**src/rtl/ecc_pkg.sv**
```systemverilog
// Shared SECDED helpers: check-bit sizing and the extended-Hamming encode used by
// both the streaming encoder and the matching decoder.
package ecc_pkg;

    localparam int MAX_K  = 120;
    localparam int MAX_CW = 128;
    localparam int IDX_W  = 7;

    function automatic int calculate_m(input int k);
        int m;
        m = 32'sd1;
        // The condition is monotonic in i, so the last failing i gives the smallest m.
        for (int i = 32'sd1; i <= 32'sd15; i++) begin
            if ((32'sd1 << i) < (i + k + 32'sd1)) m = i + 32'sd1;
        end
        return m;
    endfunction

    function automatic bit is_power_of_2(input int x);
        return (x > 32'sd0) && ((x & (x - 32'sd1)) == 32'sd0);
    endfunction

    function automatic logic [MAX_CW-1:0] hamming_encode(input logic [MAX_K-1:0] d,
                                                          input int k,
                                                          input bit p0_lsb);
        logic [MAX_CW-1:0] pos;
        logic [MAX_CW-1:0] q;
        logic              par;
        logic              p0;
        int                n;
        int                di;
        n   = calculate_m(k) + k;
        pos = '0;
        di  = 32'sd0;
        for (int i = 32'sd1; i < MAX_CW; i++) begin
            if ((i <= n) && !is_power_of_2(i) && (di < MAX_K)) begin
                pos[i[IDX_W-1:0]] = d[di[IDX_W-1:0]];
                di++;
            end
        end
        for (int j = 32'sd0; j < IDX_W; j++) begin
            par = 1'b0;
            for (int i = 32'sd1; i < MAX_CW; i++) begin
                if ((i <= n) && (((i >>> j) & 32'sd1) != 32'sd0)) par = par ^ pos[i[IDX_W-1:0]];
            end
            if ((32'sd1 << j) <= n) pos[IDX_W'(32'sd1 << j)] = par;
        end
        p0 = ^pos;
        if (p0_lsb) begin
            q    = pos;
            q[0] = p0;
        end else begin
            q                 = pos >> 1;
            q[n[IDX_W-1:0]]   = p0;
        end
        return q;
    endfunction

endpackage

```
**src/rtl/ecc_enc_stream_if.sv**
```systemverilog
// Stream bundle of the SECDED encoder: data-in handshake, codeword-out handshake,
// error-injection control and the transfer counter.
interface ecc_enc_stream_if #(
    parameter int K     = 8,
    parameter int CNT_W = 16
);
    localparam int CW = ecc_pkg::calculate_m(K) + K + 1;

    logic [K-1:0]     d_i;
    logic             valid_i;
    logic             ready_o;
    logic [CW-1:0]    q_o;
    logic             valid_o;
    logic             ready_i;
    logic             inj_i;
    logic [CW-1:0]    inj_mask_i;
    logic             inj_pending_o;
    logic             inj_o;
    logic [CNT_W-1:0] word_cnt_o;

    modport slave (
        input  d_i, valid_i, ready_i, inj_i, inj_mask_i,
        output ready_o, q_o, valid_o, inj_pending_o, inj_o, word_cnt_o
    );

    modport master (
        output d_i, valid_i, ready_i, inj_i, inj_mask_i,
        input  ready_o, q_o, valid_o, inj_pending_o, inj_o, word_cnt_o
    );
endinterface

```
**src/rtl/ecc_pipe_stage.sv**
```systemverilog
// Valid/ready register slice; accepts a new word whenever empty or draining,
// so back-to-back stages sustain one word per cycle.
module ecc_pipe_stage #(
    parameter int W = 8
) (
    input  logic         clk_i,
    input  logic         rst_i,
    input  logic         in_valid_i,
    output logic         in_ready_o,
    input  logic [W-1:0] in_data_i,
    output logic         out_valid_o,
    input  logic         out_ready_i,
    output logic [W-1:0] out_data_o
);
    logic         valid_q, valid_d;
    logic [W-1:0] data_q, data_d;

    assign in_ready_o  = !valid_q || out_ready_i;
    assign out_valid_o = valid_q;
    assign out_data_o  = data_q;

    // next-state: load on accept, otherwise hold (data stays put while stalled)
    always_comb begin
        valid_d = valid_q;
        data_d  = data_q;
        if (in_ready_o) begin
            valid_d = in_valid_i;
            if (in_valid_i) data_d = in_data_i;
            else            data_d = data_q;
        end else begin
            valid_d = valid_q;
        end
    end

    // slice registers
    always_ff @(posedge clk_i or posedge rst_i) begin
        if (rst_i) begin
            valid_q <= 1'b0;
            data_q  <= '0;
        end else begin
            valid_q <= valid_d;
            data_q  <= data_d;
        end
    end
endmodule

```
**src/rtl/ecc_enc_stream.sv**
```systemverilog
// Streaming extended-Hamming encoder with 0..2 register stages, one-shot
// codeword corruption for decoder testing, and an output transfer counter.
module ecc_enc_stream
    import ecc_pkg::*;
#(
    parameter int K       = 8,
    parameter int LATENCY = 1,
    parameter int P0_LSB  = 1,
    parameter int CNT_W   = 16
) (
    input logic                clk_i,
    input logic                rst_i,
    ecc_enc_stream_if.slave    bus
);
    localparam int CW = calculate_m(K) + K + 1;

    function automatic logic [CW-1:0] encode_word(input logic [K-1:0] d);
        logic [MAX_K-1:0]  ext;
        logic [MAX_CW-1:0] full;
        ext        = '0;
        ext[K-1:0] = d;
        full       = hamming_encode(ext, K, P0_LSB != 32'sd0);
        return full[CW-1:0];
    endfunction

    logic             inj_pending_q, inj_pending_d;
    logic [CW-1:0]    inj_mask_q, inj_mask_d;
    logic [CNT_W-1:0] cnt_q, cnt_d;
    logic             in_ready_s, in_xfer_s, out_valid_s, out_xfer_s, out_tag_s, inj_hit_s;
    logic [CW-1:0]    eff_mask_s, out_cw_s;

    assign in_xfer_s  = bus.valid_i & in_ready_s;
    assign out_xfer_s = out_valid_s & bus.ready_i;
    assign inj_hit_s  = bus.valid_i & (inj_pending_q | bus.inj_i);

    // injection bookkeeping: same-cycle mask wins; a word transfer consumes the arming
    always_comb begin
        inj_pending_d = inj_pending_q;
        inj_mask_d    = inj_mask_q;
        if (inj_hit_s) eff_mask_s = bus.inj_i ? bus.inj_mask_i : inj_mask_q;
        else           eff_mask_s = '0;
        if (in_xfer_s && (inj_pending_q || bus.inj_i)) begin
            inj_pending_d = 1'b0;
        end else if (bus.inj_i) begin
            inj_pending_d = 1'b1;
            inj_mask_d    = bus.inj_mask_i;
        end else begin
            inj_pending_d = inj_pending_q;
        end
        if (out_xfer_s) cnt_d = cnt_q + {{(CNT_W-1){1'b0}}, 1'b1};
        else            cnt_d = cnt_q;
    end

    // control state registers
    always_ff @(posedge clk_i or posedge rst_i) begin
        if (rst_i) begin
            inj_pending_q <= 1'b0;
            inj_mask_q    <= '0;
            cnt_q         <= '0;
        end else begin
            inj_pending_q <= inj_pending_d;
            inj_mask_q    <= inj_mask_d;
            cnt_q         <= cnt_d;
        end
    end

    generate
        if (LATENCY == 0) begin : g_l0
            assign in_ready_s  = bus.ready_i;
            assign out_valid_s = bus.valid_i & !rst_i;
            assign out_cw_s    = rst_i ? '0 : (encode_word(bus.d_i) ^ eff_mask_s);
            assign out_tag_s   = inj_hit_s & !rst_i;
        end else if (LATENCY == 1) begin : g_l1
            logic [CW:0] s_in, s_out;
            logic        s_valid;
            assign s_in = {inj_hit_s, encode_word(bus.d_i) ^ eff_mask_s};
            ecc_pipe_stage #(.W(CW + 1)) u_stage (
                .clk_i(clk_i), .rst_i(rst_i),
                .in_valid_i(bus.valid_i), .in_ready_o(in_ready_s), .in_data_i(s_in),
                .out_valid_o(s_valid), .out_ready_i(bus.ready_i), .out_data_o(s_out)
            );
            assign out_valid_s = s_valid;
            assign out_cw_s    = s_out[CW-1:0];
            assign out_tag_s   = s_valid & s_out[CW];
        end else begin : g_l2
            // stage A keeps raw data plus the resolved mask; encoding sits between A and B
            localparam int WA = 1 + CW + K;
            logic [WA-1:0] a_in, a_out;
            logic [CW:0]   b_in, b_out;
            logic          a_valid, b_ready, b_valid;
            assign a_in = {inj_hit_s, eff_mask_s, bus.d_i};
            ecc_pipe_stage #(.W(WA)) u_stage_a (
                .clk_i(clk_i), .rst_i(rst_i),
                .in_valid_i(bus.valid_i), .in_ready_o(in_ready_s), .in_data_i(a_in),
                .out_valid_o(a_valid), .out_ready_i(b_ready), .out_data_o(a_out)
            );
            assign b_in = {a_out[WA-1], encode_word(a_out[K-1:0]) ^ a_out[K +: CW]};
            ecc_pipe_stage #(.W(CW + 1)) u_stage_b (
                .clk_i(clk_i), .rst_i(rst_i),
                .in_valid_i(a_valid), .in_ready_o(b_ready), .in_data_i(b_in),
                .out_valid_o(b_valid), .out_ready_i(bus.ready_i), .out_data_o(b_out)
            );
            assign out_valid_s = b_valid;
            assign out_cw_s    = b_out[CW-1:0];
            assign out_tag_s   = b_valid & b_out[CW];
        end
    endgenerate

    assign bus.ready_o       = in_ready_s;
    assign bus.valid_o       = out_valid_s;
    assign bus.q_o           = out_cw_s;
    assign bus.inj_o         = out_tag_s;
    assign bus.inj_pending_o = inj_pending_q;
    assign bus.word_cnt_o    = cnt_q;
endmodule
```
**src/flat_wrapper.sv**
```systemverilog
// flat-port wrapper written by rule: the top's interface ports become plain ports
module ecc_enc_stream_flat import ecc_pkg::*;
#(
    parameter int K       = 8,
    parameter int LATENCY = 1,
    parameter int P0_LSB  = 1,
    parameter int CNT_W   = 16
)
  (clk_i, rst_i, bus_d_i, bus_valid_i, bus_ready_i, bus_inj_i, bus_inj_mask_i, bus_ready_o, bus_q_o, bus_valid_o, bus_inj_pending_o, bus_inj_o, bus_word_cnt_o);
  ecc_enc_stream_if #(.K(K), .CNT_W(CNT_W)) bus_i ();
  input logic clk_i;
  input logic rst_i;
  input wire logic [$bits(bus_i.d_i)-1:0] bus_d_i;
  input wire logic [$bits(bus_i.valid_i)-1:0] bus_valid_i;
  input wire logic [$bits(bus_i.ready_i)-1:0] bus_ready_i;
  input wire logic [$bits(bus_i.inj_i)-1:0] bus_inj_i;
  input wire logic [$bits(bus_i.inj_mask_i)-1:0] bus_inj_mask_i;
  output wire logic [$bits(bus_i.ready_o)-1:0] bus_ready_o;
  output wire logic [$bits(bus_i.q_o)-1:0] bus_q_o;
  output wire logic [$bits(bus_i.valid_o)-1:0] bus_valid_o;
  output wire logic [$bits(bus_i.inj_pending_o)-1:0] bus_inj_pending_o;
  output wire logic [$bits(bus_i.inj_o)-1:0] bus_inj_o;
  output wire logic [$bits(bus_i.word_cnt_o)-1:0] bus_word_cnt_o;
  assign bus_i.d_i = bus_d_i;
  assign bus_i.valid_i = bus_valid_i;
  assign bus_i.ready_i = bus_ready_i;
  assign bus_i.inj_i = bus_inj_i;
  assign bus_i.inj_mask_i = bus_inj_mask_i;
  assign bus_ready_o = bus_i.ready_o;
  assign bus_q_o = bus_i.q_o;
  assign bus_valid_o = bus_i.valid_o;
  assign bus_inj_pending_o = bus_i.inj_pending_o;
  assign bus_inj_o = bus_i.inj_o;
  assign bus_word_cnt_o = bus_i.word_cnt_o;
  ecc_enc_stream #(.K(K), .LATENCY(LATENCY), .P0_LSB(P0_LSB), .CNT_W(CNT_W)) u_core (.clk_i(clk_i), .rst_i(rst_i), .bus(bus_i));
endmodule
```
**config.mk**
```make
export PLATFORM = asap7
export DESIGN_NAME = ecc_enc_stream_flat
export DESIGN_NICKNAME = d
export VERILOG_FILES = /design/src/rtl/ecc_pkg.sv /design/src/rtl/ecc_enc_stream_if.sv /design/src/rtl/ecc_pipe_stage.sv /design/src/rtl/ecc_enc_stream.sv /design/src/flat_wrapper.sv
export SDC_FILE = /design/constraint.sdc
export NUM_CORES = 1
export LEC_CHECK = 0
export BUFFER_PORTS_ARGS = -buffer_cell BUFx2_ASAP7_75t_R
export CORE_ASPECT_RATIO = 0.75
export CORE_MARGIN = 1
export CORE_UTILIZATION = 45
export CORNER = TC
export DETAILED_ROUTE_END_ITERATION = 10
export PLACE_DENSITY = 0.7
export SYNTH_ARGS = -nofsm -noshare
export SYNTH_HDL_FRONTEND = slang
export SYNTH_SLANG_ARGS = --single-unit
```
**constraint.sdc**
```tcl
# times in ps, capacitances in fF
create_clock -name clk_i -period 520 [get_ports clk_i]
set_clock_uncertainty 20 [all_clocks]
set_input_delay 104 -clock clk_i [delete_from_list [all_inputs] [get_ports clk_i]]
set_output_delay 104 -clock clk_i [all_outputs]
set_load 2 [all_outputs]
```
==> qor.txt, run 1 <==
post-synthesis register bit count - 45
VDD IR max - 2293 µV
final-report hold violation count - 0
Critical Path RT - 542 ps
Syn-to-layout area delta - 18.40%
die area - 125.0 µm²
CTS tree - built
Die Y - 9.936 µm
pwr/cell area - 7147 mW/mm²
Finished Cell Area - 44.75 µm²
Final WS setup - 152.9 ps
HPWL after DPL - 495.8 µm
Final ANT Viol Nets - 0
DP Worst Slack - 115.7 ps
Synth cell types - 19
routability cong. - 0.5559
clock root buffer - BUFx2
CTS buffer count - 5
top-area cell type share of the netlist area - 0.4514
crit share post-route - 0.7060
Gate Count Post-Synth - 264
Final Core Density - 0.5427
most area-hungry cell type in the Yosys netlist - DFFASRHQNx1
final wirelength - 648 µm
Post-Synthesis Cell Area - 37.79 µm²
first-pass GRT wire length - 1051 µm
I/O Buffers - 58
post-DR wirelength/cell - 1.580 µm
MaxCap Viol Count - 0
DRC viols - 0
Setup crit end kind - register
I/O pin cnt - 59
clk buf depth - 2
max-slew violation count - 0
CTS H-tree lvls - 2
Post-CTS Setup Bufs - 0
row count - 29
number of gates resized after cts - 0
area post-placement - 44.06 µm²
via count - 2401
drt via density - 5.856
total congestion overflow - 0
area share of xor/xnor cells in the synthesized design - 0.1705
nets@finish - 377
largest family of logic cells by synthesized area - XOR/XNOR gates
status - finished clean
Finished Layout Cells - 410
pin count of the biggest net entering global routing - 46
Slew headroom - 0.3803
top post-synthesis cells by area - DFFASRHQNx1 (45%), XNOR2x2 (15%), AO21x1 (8.8%)
router iterations before antenna repair - 3
CP arrival - 389 ps
Initial Utilization - 0.4584
post-synthesis simple-gate area fraction - 0.1424
hold_ws - 43.93 ps
die width - 12.58 µm
Adder-Cell Fraction of Synth Area - 0
vias in the first global route - 2239
ANT cells - 0
LEAKAGE - 27.20 nW
hold_buf cts - 0
Hold Crit Class - reg -> reg
total track usage - 0.06458
kind of critical path - reg -> reg
R2R setup slack - 153 ps
sequential share of the synthesized area - 0.4514
fmax - 2724 MHz
clock slew at reported path FFs - 40 ps
fin crit period - 367.1 ps
synthesized area per cell - 0.1431 µm²
post-synthesis compound-gate area fraction - 0.1497
Worst setup SP type - register
Placeable Area - 82.45 µm²
Critical Path Fanout Max - 6
setup_tns - 0 ps
Worst Tran Pin Value - 198.3 ps
Worst-Skew Late Latency - 55 ps
Initial DRC Count - 111
share of layout cells above drive strength 1 - 0.3778
unrepaired setup endpoints after global routing - false
# setup viols final - 0
placed cells - 402
clk sink count - 45
Pwr Total - 0.3198 mW
Ys Warns - 1
[final cells by class]
| type | instances | area, µm² |
|---|---|---|
| Clock buffer | 7 | 0.6124 |
| Clock inverter | 1 | 0.07290 |
| Fill cell | 481 | 37.70 |
| Inverter | 35 | 1.545 |
| Multi-Input combinational cell | 160 | 17.48 |
| Sequential cell | 45 | 17.06 |
| Tap cell | 58 | 1.691 |
| Tie cell | 45 | 1.968 |
| Timing Repair Buffer | 59 | 4.316 |
[worst paths after layout]
path                                           start                           endpoint  cells after the start
setup / recovery            u_core.bus.word_cnt_o[3]          u_core.bus.word_cnt_o[15]                      6
hold / removal             u_core.bus.word_cnt_o[15]          u_core.bus.word_cnt_o[15]                      2
setup reg to reg            u_core.bus.word_cnt_o[3]          u_core.bus.word_cnt_o[15]                      6
hold reg to reg            u_core.bus.word_cnt_o[15]          u_core.bus.word_cnt_o[15]                      2
max in group asynchronous                      rst_i  u_core.g_l1.u_stage.out_data_o[9]                      2
min in group asynchronous                      rst_i              u_core.inj_mask_q[10]                      2
[registers in the layout, summed over array words and instances, names as in the netlist]
name / flops
u_core.g_l1.u_stage.out_valid_o: 1
u_core.inj_mask_q: 13
u_core.g_l1.u_stage.out_data_o: 14
u_core.bus.inj_pending_o: 1
u_core.bus.word_cnt_o: 16
[kinds of logic after synthesis]
kind of cell / count (synthesis)
flops: 45
compound gates: 60
other cells: 1
simple gates: 60
xor+xnor: 40
buf+inv: 58
[placed cells by master, fill, tap and decap left out, types with 5 or more instances in the layout]
cell	n
AO21x1	38
OR4x1	5
BUFx2	64
TIEHIx1	45
XNOR2x2	35
INVx1	34
OA21x2	16
NOR2x1	27
NAND2x1	16
DFFASRHQNx1	45
[synth_stat cells]
library cell   n
DFFASRHQNx1   45
AO21x1        38
INVx1         35
XNOR2x2       35
NOR2x1        27
BUFx2         23
NAND2x1       16
OA21x2        16
OR4x1          5
OA211x2        4
OR2x2          4
AND2x2         3
XOR2x2         3
OAI21x1        2
OR3x1          2
OR5x1          2
XNOR2x1        2
AND3x1         1
TIEHIx1        1
[per-layer routing]
layer	vias up	GRT usage	wire length, µm
M1	941	-	-
M2	1317	0.1626	288
M3	107	0.1089	274
M4	36	0.02635	52
M5	0	0.02174	33
M6	0	0	0
M7	-	0	0
[power by group]
group / internal (mW) / switching [mW]
registers: 0.121 / 0.0186
logic: 0.0703 / 0.0596
clock network: 0.0189 / 0.0316
[worst max-delay path: stages, from the launching register on]
cell	delay [ps]
DFFASRHQNx1	77
OR2x2	31
OR5x1	66
OR4x1	57
OR2x2	35
OR5x1	53
XNOR2x1	14
Note: power is estimated with default switching activity, not from simulation.
==> run 2, diff against run 1 <==
--- a/config.mk
+++ b/config.mk
@@ -5,13 +5,14 @@
 export SDC_FILE = /design/constraint.sdc
 export NUM_CORES = 1
 export LEC_CHECK = 0
+export ABC_AREA = 1
 export BUFFER_PORTS_ARGS = -buffer_cell BUFx2_ASAP7_75t_R
 export CORE_ASPECT_RATIO = 0.75
 export CORE_MARGIN = 1
 export CORE_UTILIZATION = 45
 export CORNER = TC
 export DETAILED_ROUTE_END_ITERATION = 10
-export PLACE_DENSITY = 0.7
+export PLACE_DENSITY = 0.69
 export SYNTH_ARGS = -nofsm -noshare
 export SYNTH_HDL_FRONTEND = slang
 export SYNTH_SLANG_ARGS = --single-unit
==> constraint.sdc (replaced) <==
# times in ps, capacitances in fF
create_clock -name clk_i -period 350 [get_ports clk_i]
set_clock_uncertainty 20 [all_clocks]
set_input_delay 70 -clock clk_i [delete_from_list [all_inputs] [get_ports clk_i]]
set_output_delay 70 -clock clk_i [all_outputs]
set_load 2 [all_outputs]
==> run 2 against run 1 <==
Flip-flop and latch count stayed put. Sequential share of layout area shrank 3.5 points. Count of clock-buffer cells in the layout grew 1. Die area grew 8.2%. Via count increased by 16%. Design area grew 10%. Area after synthesis rose by 10%. Setup slack lost 94 ps. Critical path type unchanged.
==> qor.txt, run 2 <==
Placeable Area - 89.67 µm²
most area-hungry cell type in the Yosys netlist - DFFASRHQNx1
Comb pwr share - 0.404
final-report hold violation count - 0
Worst-Skew Late Latency - 57 ps
LEAKAGE - 32.63 nW
nets@finish - 421
share of layout cells above drive strength 1 - 0.3409
DRC viols - 0
CTS tree - built
die width - 13.10 µm
pin count of the biggest net entering global routing - 46
Worst setup SP type - register
Pwr Total - 0.5088 mW
synthesized area per cell - 0.1372 µm²
crit share post-route - 0.8315
Seq pwr share - 0.391
Ys Warns - 1
router iterations before antenna repair - 3
kind of critical path - reg -> reg
# setup viols final - 0
Synth cell types - 28
Worst Tran Pin Value - 199.7 ps
I/O pin cnt - 59
HPWL after DPL - 589.3 µm
row count - 30
clock slew at reported path FFs - 24 ps
I/O Buffers - 58
switching pwr - 0.1814 mW
ANT cells - 0
Gate Count Post-Synth - 303
unrepaired setup endpoints after global routing - false
via count - 2784
clock root buffer - BUFx4
status - finished clean
clk sink count - 45
switch share - 0.3566
fillers - 484
commonest cells in the netlist - DFFASRHQNx1 (45), INVx1 (37), NOR2x1 (28), XOR2x2 (27), AO21x1 (26)
total track usage - 0.06979
post-DR wirelength/cell - 1.610 µm
CP arrival - 309 ps
placed cells - 448
post-synthesis register bit count - 45
DP Worst Slack - 32.70 ps
CTS buffer count - 5
most frequent cells in the layout - BUFx2 (58), DFFASRHQNx1 (45), TIEHIx1 (45), INVx1 (36), NOR2x1 (28)
CTS H-tree lvls - 2
Post-Synthesis Cell Area - 41.58 µm²
Final ANT Viol Nets - 0
top post-synthesis cells by area - DFFASRHQNx1 (41%), XOR2x2 (10%), OAI21x1 (6.5%)
hold_buf cts - 0
Post-CTS Setup Bufs - 0
MaxCap Viol Count - 0
Detail Route M4 WL - 62 µm
Int Power - 0.3273 mW
Critical Path Fanout Max - 19
most common cell after layout, fill and taps aside - BUFx2
Synth Flop Type - DFFASRHQNx1
final wirelength - 734 µm
drt via density - 6.105
Initial Utilization - 0.4637
vias in the first global route - 2565
number of gates resized after cts - 0
fin crit period - 291.0 ps
Final WS setup - 58.96 ps
Syn-to-layout area delta - 18.44%
Setup crit end kind - register
total congestion overflow - 0
Clock power frac - 0.205
first-pass GRT wire length - 1218 µm
setup_tns - 0 ps
most numerous cell in the Yosys netlist - DFFASRHQNx1
pwr/cell area - 10330 mW/mm²
M2 Wirelength - 321 µm
hold_ws - 18.20 ps
VDD IR max - 5283 µV
Die Y - 10.32 µm
clk buf depth - 2
M3 WL post-DR - 314 µm
fmax - 3436 MHz
max-slew violation count - 0
die area - 135.2 µm²
Initial DRC Count - 107
Hold Crit Class - in -> reg
Slew headroom - 0.3758
Synth async-reset ratio - 1.000
routability cong. - 0.5514
top-area cell type share of the netlist area - 0.4102
max FFs per register - 16
Critical Path RT - 368 ps
Finished Layout Cells - 456
sequential share of the synthesized area - 0.4102
## run 2: changes by cell type in the layout (fill, tap and decap cells not counted), moves of 10 or more
cell and delta:
OR3x1 +10, XOR2x2 +24, OAI21x1 +21, XNOR2x2 -30, AO21x1 -12
## run 2: logic make-up (layout without fill, tap and decap cells)
logic type                count (synthesis)  after routing  synth area share
and+or+nand+nor                          88             88            0.1935
AOI/OAI and AO/OA                        71             71            0.1746
buffers and inverters                    64            113           0.08871
DFF                                      45             45            0.4102
xor gates and xnor gates                 34             34            0.1318
other                                     1             45          0.001052
## run 2: per-layer routing
metal | part of all wire | vias up | track usage
M4 | 0.084 | 48 | 0.02446
M6 | 0 | 0 | 0
M7 | 0 | - | 0
M1 | - | 1086 | -
M3 | 0.43 | 145 | 0.1199
M2 | 0.44 | 1505 | 0.1770
M5 | 0.048 | 0 | 0.02473
## run 2: worst max-delay path, stage by stage (launching register included)
cell and delay [ps]:
DFFASRHQNx1 73, INVx2 20, NAND2x2 22, AND2x4 39
INVx2 39, OR3x1 40, OAI21x1 10
## run 2: area by class of cell
| cell class | instances | area (µm²) | share of cell area |
|---|---|---|---|
| multi-input combinational | 193 | 20.79 | 0.4221 |
| sequential | 45 | 17.06 | 0.3464 |
| timing repair buffer | 63 | 4.666 | 0.09473 |
| tie | 45 | 1.968 | 0.03996 |
| inverter | 42 | 1.954 | 0.03967 |
| tap | 60 | 1.750 | 0.03552 |
| clock buffer | 8 | 1.064 | 0.02161 |
## run 2: power by group through the flow
stage	logic, mW	registers, mW	clock network (mW)
CTS	0.207	0.199	0.107
finish	0.205	0.199	0.104
global route	0.216	0.202	0.111
detailed placement	0.206	0.203	0
floorplan	0.168	0.200	0
global placement	0.205	0.203	0
## run 2: through the flow
step	instance area, µm²	util
2_1_floorplan	43.51	-
3_3_place_gp	48.19	0.5374
3_5_place_dp	48.19	0.5374
4_1_cts	49.25	0.5493
5_1_grt	49.25	0.5493
6_report	49.25	0.5493
## run 2: final timing paths
check                      depth (start not counted)                            endpoint  slack (ps)                               start
min in group asynchronous                          2  u_core.g_l1.u_stage.out_data_o[11]          35                               rst_i
max in group asynchronous                          2                u_core.inj_mask_q[8]         232                               rst_i
hold reg to reg                                    1  u_core.g_l1.u_stage.out_data_o[11]          35  u_core.g_l1.u_stage.out_data_o[11]
setup / recovery                                   6               u_core.inj_mask_q[11]          59     u_core.g_l1.u_stage.out_valid_o
setup reg to reg                                   6               u_core.inj_mask_q[11]          59     u_core.g_l1.u_stage.out_valid_o
hold / removal                                     2     u_core.g_l1.u_stage.out_valid_o          18                         bus_valid_i
==> run 3, diff against run 2 <==
==> constraint.sdc (replaced) <==
# times in ps, capacitances in fF
create_clock -name clk_i -period 305 [get_ports clk_i]
set_clock_uncertainty 20 [all_clocks]
set_input_delay 61 -clock clk_i [delete_from_list [all_inputs] [get_ports clk_i]]
set_output_delay 61 -clock clk_i [all_outputs]
set_load 2 [all_outputs]
==> run 3 against run 2 <==
Global-route usage grew 0.087 points. Cell count is the same. Maximum frequency grew 3.8%. Count of clock-buffer cells in the layout shrank 1. First-iteration DRC count shrank 31%. Worst hold slack lost 16 ps. Critical endpoint is now u_core.g_l1.u_stage.out_data_o[0]. Largest power group unchanged.
==> qor.txt, run 3 (same netlist as run 2, synthesis figures left out) <==
vias in the first global route - 2509
Worst Tran Pin Value - 97.28 ps
# setup viols final - 0
row count - 30
max FFs per register - 16
reg2reg start - u_core.bus.inj_pending_o
total track usage - 0.07066
die width - 13.10 µm
CTS buffer count - 5
Finished Cell Area - 49.27 µm²
clock root buffer - BUFx4
most frequent cells in the layout - BUFx2 (59), DFFASRHQNx1 (45), TIEHIx1 (45), INVx1 (36), NOR2x1 (28)
drt via density - 6.221
R2R setup slack - 25 ps
final wirelength - 763 µm
Reg-to-Reg End - u_core.g_l1.u_stage.out_data_o[0]
placed cells - 449
hold_buf cts - 0
number of gates resized after cts - 0
Slew headroom - 0.6960
die area - 135.2 µm²
unrepaired setup endpoints after global routing - false
CP arrival - 298 ps
Initial DRC Count - 74
crit share post-route - 0.9191
share of layout cells above drive strength 1 - 0.3409
HPWL after DPL - 613.4 µm
first-pass GRT wire length - 1227 µm
kind of critical path - reg -> reg
Critical Path RT - 323 ps
Worst setup SP type - register
clock slew at reported path FFs - 25 ps
post-DR wirelength/cell - 1.673 µm
FF-to-FF path depth - 8
Post-CTS Setup Bufs - 0
Final ANT Viol Nets - 0
CP endpoint - u_core.g_l1.u_stage.out_data_o[0]
CTS H-tree lvls - 2
CTS tree - built
area post-placement - 48.51 µm²
Setup crit end kind - register
MaxCap Viol Count - 0
max-slew violation count - 0
Worst Setup SP - u_core.bus.inj_pending_o
final-report hold violation count - 0
clk buf depth - 2
most common cell after layout, fill and taps aside - BUFx2
fmax - 3567 MHz
via count - 2837
Initial Utilization - 0.4637
Critical Path Fanout Max - 9
pin count of the biggest net entering global routing - 25
Finished Layout Cells - 456
clk sink count - 45
router iterations before antenna repair - 2
Hold Crit Class - in -> async
VDD IR max - 5036 µV
I/O Buffers - 58
Worst-Skew Late Latency - 56 ps
ANT cells - 0
DRC viols - 0
routability cong. - 0.5538
LEAKAGE - 32.68 nW
Die Y - 10.32 µm
fin crit period - 280.3 ps
pwr/cell area - 11430 mW/mm²
I/O pin cnt - 59
status - finished clean
Syn-to-layout area delta - 18.48%
total congestion overflow - 0
Placeable Area - 89.67 µm²
nets@finish - 422
run 3: cell type report:
type | count | area [µm²]
Fill cell | 493 | 40.40
Multi-Input combinational cell | 193 | 20.79
Sequential cell | 45 | 17.06
Timing Repair Buffer | 64 | 4.986
Tie cell | 45 | 1.968
Inverter | 42 | 1.954
Tap cell | 60 | 1.750
Clock buffer | 7 | 0.7582
run 3: how the worst min path moves through the flow:
stage | start | end | slack, ps | cells after the start
final | rst_i | u_core.bus.word_cnt_o[10] | 2 | 2
after global routing | rst_i | u_core.bus.word_cnt_o[10] | 3 | 2
after CTS | rst_i | u_core.bus.word_cnt_o[14] | 3 | 2
after detailed placement | u_core.g_l1.u_stage.out_data_o[7] | u_core.g_l1.u_stage.out_data_o[7] | 37 | 1
after global placement | u_core.g_l1.u_stage.out_data_o[5] | u_core.g_l1.u_stage.out_data_o[5] | 37 | 1
after floorplan | u_core.g_l1.u_stage.out_data_o[11] | u_core.g_l1.u_stage.out_data_o[11] | 35 | 1
run 3: stage by stage:
step | util | hold slack, ps | TNS (ps) | worst slack (ps) | total power, mW
after floorplan | - | 34.76 | 0 | 25.80 | 0.4217
after global placement | 0.5410 | 36.88 | 0 | 1.875 | 0.4697
after detailed placement | 0.5410 | 37.03 | -4.698 | -4.698 | 0.4723
after CTS | 0.5494 | 2.651 | 0 | 23.94 | 0.5675
after global routing | 0.5494 | 2.516 | 0 | 17.54 | 0.5843
final | 0.5494 | 1.701 | 0 | 24.67 | 0.5631
run 3: worst max-delay path, cell delays in order, from the launching register on:
cell	delay [ps]
DFFASRHQNx1	61
INVx2	13
OAI21x1	45
NOR2x1	29
XOR2x2	41
INVx1	11
AOI21x1	14
NOR2x1	14
OAI21x1	12
run 3: layer usage:
layer | track usage | routed length [µm] | part of all wire
M7 | 0 | 0 | 0
M4 | 0.02446 | 68 | 0.089
M3 | 0.1199 | 329 | 0.43
M5 | 0.02382 | 35 | 0.046
M2 | 0.1827 | 330 | 0.43
M6 | 0 | 0 | 0
run 3: report_power, final:
group	internal [mW]	switching [mW]
combinational	0.115	0.123
clock	0.0440	0.0527
sequential	0.197	0.0320
